==> src/rtl/sha1_stream.sv <==
// sha1_stream: multi-block SHA-1 compression engine, ROUNDS_PER_CYCLE rounds per clock, chained H0..H4.
// Optional completed-block counter port present when SHA1_BLOCK_CNT_EN is defined.
module sha1_stream #(
  parameter int ROUNDS_PER_CYCLE = 1,
  parameter int CNT_WIDTH        = 32
) (
  input  logic                 clk,
  input  logic                 reset,
  input  logic                 block_valid,
  output logic                 block_ready,
  input  logic [511:0]         block_data,
  input  logic                 block_first,
  input  logic                 block_last,
  output logic                 digest_valid,
  input  logic                 digest_ready,
  output logic [159:0]         digest,
  output logic                 busy,
  output logic [6:0]           idx
`ifdef SHA1_BLOCK_CNT_EN
  ,
  output logic [CNT_WIDTH-1:0] block_cnt
`endif
);

  localparam logic [6:0]   R7 = 7'(ROUNDS_PER_CYCLE);
  localparam logic [159:0] IV = {32'h67452301, 32'hEFCDAB89, 32'h98BADCFE, 32'h10325476, 32'hC3D2E1F0};

  if (!(ROUNDS_PER_CYCLE == 1 || ROUNDS_PER_CYCLE == 2 ||
        ROUNDS_PER_CYCLE == 4 || ROUNDS_PER_CYCLE == 5)) begin : g_bad_rounds
    $error("sha1_stream: ROUNDS_PER_CYCLE must be 1, 2, 4 or 5");
  end
  if (CNT_WIDTH < 1) begin : g_bad_cnt
    $error("sha1_stream: CNT_WIDTH must be at least 1");
  end

  typedef enum logic [1:0] {ST_IDLE, ST_ROUND, ST_UPDATE, ST_OUT} state_t;

  state_t         state_r, state_s;
  logic [31:0]    w_r [16];
  logic [31:0]    win_s [16];
  logic [31:0]    wnew_s;
  logic [31:0]    a_r, b_r, c_r, d_r, e_r;
  logic [159:0]   h_r;
  logic [159:0]   abcde_s;
  logic [159:0]   sum_s;
  logic [159:0]   init_s;
  logic [159:0]   digest_r;
  logic [6:0]     idx_r;
  logic           last_r, chain_r, block_ready_r, digest_valid_r, busy_r;
  logic           accept_s, last_round_s;

  function automatic logic [31:0] rotl1(input logic [31:0] x);
    return {x[30:0], x[31]};
  endfunction

  function automatic logic [31:0] rotl5(input logic [31:0] x);
    return {x[26:0], x[31:27]};
  endfunction

  function automatic logic [31:0] rotl30(input logic [31:0] x);
    return {x[1:0], x[31:2]};
  endfunction

  // One SHA-1 round on the packed {a,b,c,d,e} state for round index t.
  function automatic logic [159:0] sha1_round(input logic [159:0] s, input logic [6:0] t,
                                              input logic [31:0] w);
    logic [31:0] a, b, c, d, e, f, k;
    {a, b, c, d, e} = s;
    if (t < 7'd20) begin
      f = (b & c) | (~b & d);
      k = 32'h5A827999;
    end else if (t < 7'd40) begin
      f = b ^ c ^ d;
      k = 32'h6ED9EBA1;
    end else if (t < 7'd60) begin
      f = (b & c) | (b & d) | (c & d);
      k = 32'h8F1BBCDC;
    end else begin
      f = b ^ c ^ d;
      k = 32'hCA62C1D6;
    end
    return {rotl5(a) + f + e + k + w, a, rotl30(b), c, d};
  endfunction

  assign accept_s     = (state_r == ST_IDLE) && block_valid && block_ready_r;
  assign last_round_s = (idx_r == (7'd80 - R7));
  assign init_s       = (block_first || !chain_r) ? IV : h_r;
  assign sum_s        = {h_r[159:128] + a_r, h_r[127:96] + b_r, h_r[95:64] + c_r,
                         h_r[63:32] + d_r, h_r[31:0] + e_r};

  // Unrolled rounds; the window slides one word per round, W[t+16] appended at the top.
  always_comb begin
    abcde_s = {a_r, b_r, c_r, d_r, e_r};
    wnew_s  = 32'h0;
    for (int i = 0; i < 16; i++) win_s[i] = w_r[i];
    for (int j = 0; j < ROUNDS_PER_CYCLE; j++) begin
      abcde_s = sha1_round(abcde_s, idx_r + 7'(j), win_s[0]);
      wnew_s  = rotl1(win_s[13] ^ win_s[8] ^ win_s[2] ^ win_s[0]);
      for (int i = 0; i < 15; i++) win_s[i] = win_s[i+1];
      win_s[15] = wnew_s;
    end
  end

  // State register.
  always_ff @(posedge clk or negedge reset) begin
    if (!reset) state_r <= ST_IDLE;
    else        state_r <= state_s;
  end

  // Next-state logic.
  always_comb begin
    state_s = state_r;
    case (state_r)
      ST_IDLE:   if (accept_s) state_s = ST_ROUND;  else state_s = ST_IDLE;
      ST_ROUND:  if (last_round_s) state_s = ST_UPDATE; else state_s = ST_ROUND;
      ST_UPDATE: if (last_r) state_s = ST_OUT; else state_s = ST_IDLE;
      ST_OUT:    if (digest_ready) state_s = ST_IDLE; else state_s = ST_OUT;
      default:   state_s = ST_IDLE;
    endcase
  end

  // Datapath, chaining values and handshake registers.
  always_ff @(posedge clk or negedge reset) begin
    if (!reset) begin
      for (int i = 0; i < 16; i++) w_r[i] <= 32'h0;
      a_r <= 32'h0; b_r <= 32'h0; c_r <= 32'h0; d_r <= 32'h0; e_r <= 32'h0;
      h_r            <= 160'h0;
      digest_r       <= 160'h0;
      idx_r          <= 7'd0;
      last_r         <= 1'b0;
      chain_r        <= 1'b0;
      block_ready_r  <= 1'b0;
      digest_valid_r <= 1'b0;
      busy_r         <= 1'b0;
    end else begin
      case (state_r)
        ST_IDLE: begin
          if (accept_s) begin
            for (int i = 0; i < 16; i++) w_r[i] <= block_data[511-32*i -: 32];
            {a_r, b_r, c_r, d_r, e_r} <= init_s;
            h_r           <= init_s;
            last_r        <= block_last;
            idx_r         <= 7'd0;
            block_ready_r <= 1'b0;
            busy_r        <= 1'b1;
          end else begin
            block_ready_r <= 1'b1;
          end
        end
        ST_ROUND: begin
          {a_r, b_r, c_r, d_r, e_r} <= abcde_s;
          for (int i = 0; i < 16; i++) w_r[i] <= win_s[i];
          if (last_round_s) idx_r <= 7'd0;
          else              idx_r <= idx_r + R7;
        end
        ST_UPDATE: begin
          h_r    <= sum_s;
          busy_r <= 1'b0;
          if (last_r) begin
            digest_r       <= sum_s;
            digest_valid_r <= 1'b1;
            chain_r        <= 1'b0;
          end else begin
            chain_r       <= 1'b1;
            block_ready_r <= 1'b1;
          end
        end
        ST_OUT: begin
          if (digest_ready) begin
            digest_valid_r <= 1'b0;
            block_ready_r  <= 1'b1;
          end
        end
        default: ;
      endcase
    end
  end

`ifdef SHA1_BLOCK_CNT_EN
  logic [CNT_WIDTH-1:0] block_cnt_r;

  // Completed-block counter, wraps naturally.
  always_ff @(posedge clk or negedge reset) begin
    if (!reset)                   block_cnt_r <= '0;
    else if (state_r == ST_UPDATE) block_cnt_r <= block_cnt_r + CNT_WIDTH'(1);
    else                          block_cnt_r <= block_cnt_r;
  end

  assign block_cnt = block_cnt_r;
`endif

  assign block_ready  = block_ready_r;
  assign digest_valid = digest_valid_r;
  assign digest       = digest_r;
  assign busy         = busy_r;
  assign idx          = idx_r;

endmodule

==> config.mk <==
export PLATFORM = asap7
export DESIGN_NAME = sha1_stream
export DESIGN_NICKNAME = d
export VERILOG_FILES = /design/src/rtl/sha1_stream.sv
export SDC_FILE = /design/constraint.sdc
export NUM_CORES = 2
export LEC_CHECK = 0
export BUFFER_PORTS_ARGS = -buffer_cell BUFx2_ASAP7_75t_R
export CAP_MARGIN = 30
export CORE_UTILIZATION = 65
export CORNER = TC
export CTS_CLUSTER_DIAMETER = 50
export CTS_CLUSTER_SIZE = 20
export DETAILED_ROUTE_END_ITERATION = 8
export PLACE_DENSITY = 0.92
export SKIP_CTS_REPAIR_TIMING = 1
export SYNTH_ARGS = -nofsm -noshare
export SYNTH_HDL_FRONTEND = slang
export SYNTH_SLANG_ARGS = --single-unit
==> constraint.sdc <==
# times in ps, capacitances in fF
create_clock -name clk -period 1460 [get_ports clk]
set_clock_uncertainty 20 [all_clocks]
set_input_delay 292 -clock clk [delete_from_list [all_inputs] [get_ports clk]]
set_output_delay 292 -clock clk [all_outputs]
set_load 2 [all_outputs]
## Word-level counts from Yosys, hierarchy flattened

Index checks and enable logic that the tools add are counted.

| operators by class | value |
|---|---|
| mux-type cells | 39 |
| magnitude comparators | 3 |
| bitwise gates (word level) | 13 |
| reductions and logical operators | 15 |
| add/sub/neg operators | 10 |
| equal/unequal tests | 8 |

Operators by type and width:

| cell | number |
|---|---|
| $pmux 512 s2 | 1 |
| $mux 512 | 1 |
| $mux 160 | 2 |
| $mux 32 | 10 |
| $pmux 160 s2 | 1 |
| $pmux 32 s2 | 5 |
| $add 32x32->32 | 9 |
| $xor 32x32->32 | 5 |
| $and 32x32->32 | 4 |
| $or 32x32->32 | 3 |
| $not 32->32 | 1 |
| $mux 31 | 1 |
| $lt 7x6->1 const B | 2 |
| $mux 7 | 2 |
| $pmux 7 s2 | 1 |
| $mux 1 | 8 |
| $ne 2x2->1 const B | 4 |
| $pmux 2 s4 | 1 |
| $reduce_and 2->1 | 4 |
| $add 7x1->7 const B | 1 |
| $eq 7x7->1 const B | 1 |
| $lt 7x5->1 const B | 1 |
| $mux 2 | 3 |
| $reduce_and 3->1 | 2 |
| other kinds (10) | 15 |

| word-level totals | value |
|---|---|
| logic and storage cells | 118 |
| input port bits | 518 |
| flip-flop bits (word level) | 1006 |

## Depth between registers and ports, before layout

| logic depth | value |
|---|---|
| word-level depth | 11 |
| mapped depth | 26 |
| gate-level depth less buffers | 25 |

## Worst setup path after synthesis

No wires, ideal clock.

| timing path | value |
|---|---|
| path kind | reg-to-reg |
| start point | register idx_r[4] (netlist: idx[4]) |
| end point | register a_r[17] |
| library setup time | 19.3 ps |
| setup slack | 555.3 ps |
| buffers on the path | 1 |
| clock period less this slack | 904.7 ps |
| data arrival time | 865.4 ps |
| cell stages (with the launch flop) | 27 |
| data required time | 1420.7 ps |
| path through | DFFASRHQNx1 -> AO21x1 -> AND2x2 -> INVx1 -> AND2x2 -> INVx1 -> BUFx2 -> AOI21x1 -> AO21x1 -> FAx1 -> INVx1 -> FAx1 -> INVx1 -> FAx1 -> INVx1 -> FAx1 -> MAJx2 -> MAJx2 -> OA211x2 -> OR3x1 -> AND2x2 -> MAJx2 -> OA21x2 -> OA21x2 -> XNOR2x2 -> OA211x2 -> AO21x1 |

| on the way | value |
|---|---|
| word-level cells in the longest chain between the ends | 9 |
| elaborated cells between the ends (all ways) | 14 |

Ends and longest elaborated chain:

| item | line | source |
|---|---|---|
| from (decl) | 48 | `logic [6:0] idx_r;` |
| from (signal assigned) | 154 | `else idx_r <= idx_r + R7;` |
| $lt 7x6->1 | 75 | `end else if (t < 7'd60) begin` |
| $mux 32 | 75 |  |
| $mux 32 | 72 | `end else if (t < 7'd40) begin` |
| $mux 32 | 69 | `if (t < 7'd20) begin` |
| $add 32x32->32 (2 in series) | 82 | `return {rotl5(a) + f + e + k + w, a, rotl30(b), c, d};` |
| $add 32x32->32 (*) (2 in series) | 82 |  |
| $pmux 32 s2 (*) | 136 | `case (state_r)` |
| to (signal assigned) | 140 | `{a_r, b_r, c_r, d_r, e_r} <= init_s;` |
| to (signal assigned) | 151 | `{a_r, b_r, c_r, d_r, e_r} <= abcde_s;` |
| to (decl) | 42 | `logic [31:0] a_r, b_r, c_r, d_r, e_r;` |

Mark *: on every way between the ends. The rest lies on a longest branch, timed or not.
A chain may end at the register's enable or synchronous reset.

## Final worst setup path

| timing path | value |
|---|---|
| start point | register idx_r[4] (netlist: idx[4]) |
| end point | register a_r[27] |

The elaborated chain is that of the path after synthesis.

==> reports/results.ini <==
[status]
status=finished, violations left
violations=max-slew violations

[detailed_routing]
via_per_inst=8.73
drcViolationCount=0
vias=69100
routedWlPerCell_um=3.28
drtPass1Iterations=7
drt-initial-drc-count=2978
antenna_left=0
routed_wl_mm=25.9

[synth]
synthSimpleGateAreaFrac_pct=12.1
synth_common_cells=1006 x DFFASRHQNx1, 723 x NAND2x1, 672 x INVx1
syn_area_um2=924
yosys_warnings=1
yosysMostFrequentCell=DFFASRHQNx1
ys_types=49
synth_adder_area_share_pct=5.48
synth_top_cell_area_share_pct=41.3
synth-seq-cells=1006
synth-seq-area-share_pct=41.3
synthXorXnorAreaFrac_pct=7.97
synth_area_leaders=DFFASRHQNx1 41%, OA211x2 7.2%, AOI21x1 6.9%, NAND2x1 6.8%, XOR2x2 4.3%
avgSynthCellArea_um2=0.148
netlist_instances=6235
synth_top_flop_cell=DFFASRHQNx1
postSynth.asyncResetShare_pct=100
synth_compound_area_share_pct=26.1
yosysTopAreaCell=DFFASRHQNx1
synth_comb_area_leader=compound AO/OA/AOI/OAI gates

[sta]
fin_setup_tns_ps=0
setup_viol=0
period_needed_ps=1095
relSlewSlack_pct=-11.8
slew_viol_final=74
tightest_slew_ps=358
fmax_ghz=0.913
finalHoldViolCount=0
finalCritPeriodShare_pct=75.0
rsz0062_at_grt=no

[setup_path]
cp_max_fo=37
critPathArrivalTime_ps=1153
cp_data_required_time_ps=1517
path_class=register to register
reg2reg_setup_slack_ps=365
worstRegToRegCells=26
r2r-start=idx[4]
end_kind=register
r2r_end=a_r[27]
startpoint_type=register

[worst_hold_path]
whs_endpoint=w_r[7]
min_from=w_r[7]
worstHoldPathType=register to register
hold_depth=1

[job]
maxCapViolCount=0

[final_layout]
drive_above_1_share_pct=35.0
insertedDiodeCount=0
area_growth_pct=10.6
nFillCells=6276
fin_nets=8224

[clock_tree]
cts_tree=done
clock_latency_ps=114
clock-sinks=1006
htree_levels=2
ctsLongestPathBuffers=3
cts_root_buf=BUFx8
path_clk_slew_ps=16
cts_buffers=56

[floorplan]
die_w_um=39.7
die_h_um=39.7
dieArea_mm2=0.00158
num_rows=139
fp.coreArea_mm2=0.00141
io_pins=688
floorplan.initialDensity_pct=65.4

[place]
numPortBuffers=687
place.gp.congestion=0.689
hpwl_mm=19.8

[global_route]
overflow=0
grt_max_degree=194
grt_pass1_wl_mm=37.0
grt_pass1_vias=60100
track_usage_pct=19.1

## layout make-up
cell class / count / area (um2) / area share (%)
Tie cell: 1006 / 44.0 / 4.31
Sequential cell: 1006 / 381 / 37.3
Clock buffer: 56 / 17.2 / 1.69
Multi-Input combinational cell: 4079 / 477 / 46.7
Tap cell: 348 / 10.1 / 0.994
Timing Repair Buffer: 751 / 61.3 / 6.01
Inverter: 672 / 29.4 / 2.88
Clock inverter: 3 / 0.714 / 0.0700
## worst max-delay path, cell delays in order, from the launching register on
cell,delay [ps]
DFFASRHQNx1,81
AO21x1,31
AND2x2,35
INVx1,14
BUFx3,48
AND2x2,47
INVx2,89
AOI21x1,26
AO21x1,32
FAx1,42
INVx1,21
FAx1,40
INVx1,20
FAx1,102
INVx1,34
FAx1,34
MAJx2,40
MAJx2,34
OA211x2,37
OR3x1,38
AOI22x1,17
OR4x1,26
AND2x2,26
AO22x1,29
OR2x2,23
XNOR2x2,35
AOI221x1,15
## sequential cells by signal, summed over array words and instances, names as in the netlist
register	flops
a_r	32
b_r	32
block_ready	1
busy	1
c_r	32
chain_r	1
d_r	32
digest	160
digest_valid	1
e_r	32
h_r	160
idx	7
last_r	1
state_r	2
w_r	512
## cell families after synthesis
kind of cell	after synthesis
flops	1006
buf+inv	1149
xor+xnor	458
simple gates	1253
compound gates	2057
fa+ha+maj	311
other cells	1
## metal layers
metal  GRT usage, %  routed length [um]  share of wire (%)
M2             39.8                6260                 24
M3             38.8               12700                 49
M4             8.85                5270                 20
M5             6.71                1600                6.2
M6           0.0468                  53               0.20
M7            0.366                  63               0.24
## through the flow
step                instance area, um2  setup WS (ps)  utilization, %  std cells  hold slack [ps]
floorplan                          967            555               -       7240             33.9
global placement                   999            422            70.7       7852             35.3
detailed placement                 999            405            70.7       7852             35.8
CTS                               1020            399            72.0       7911             35.7
global route                      1020            356            72.3       7921             36.7
finish                            1020            365            72.3       7921             35.7
## layout by cell type (no fill, tap or decap), types with 171 or more instances in the layout
master and count:
TIEHIx1 1006, AND2x2 171, BUFx2 686, INVx1 671, AO21x1 232, OA211x2 570, XNOR2x2 199, AOI21x1 548
MAJx2 177, NAND2x1 722, OA21x2 263, XOR2x2 248, DFFASRHQNx1 1006
## worst max path at each step
stage,depth (start not counted),start,slack [ps],to
2_1_floorplan,26,idx[4],555,a_r[17]
3_3_place_gp,26,idx[4],422,a_r[17]
3_5_place_dp,26,idx[4],405,a_r[17]
4_1_cts,26,idx[4],399,a_r[31]
5_1_grt,26,idx[4],356,a_r[27]
6_report,26,idx[4],365,a_r[27]
Power is left out: the tool's default activity adds up to more than one toggle a clock period on the data nets, which glitch-free logic cannot reach.
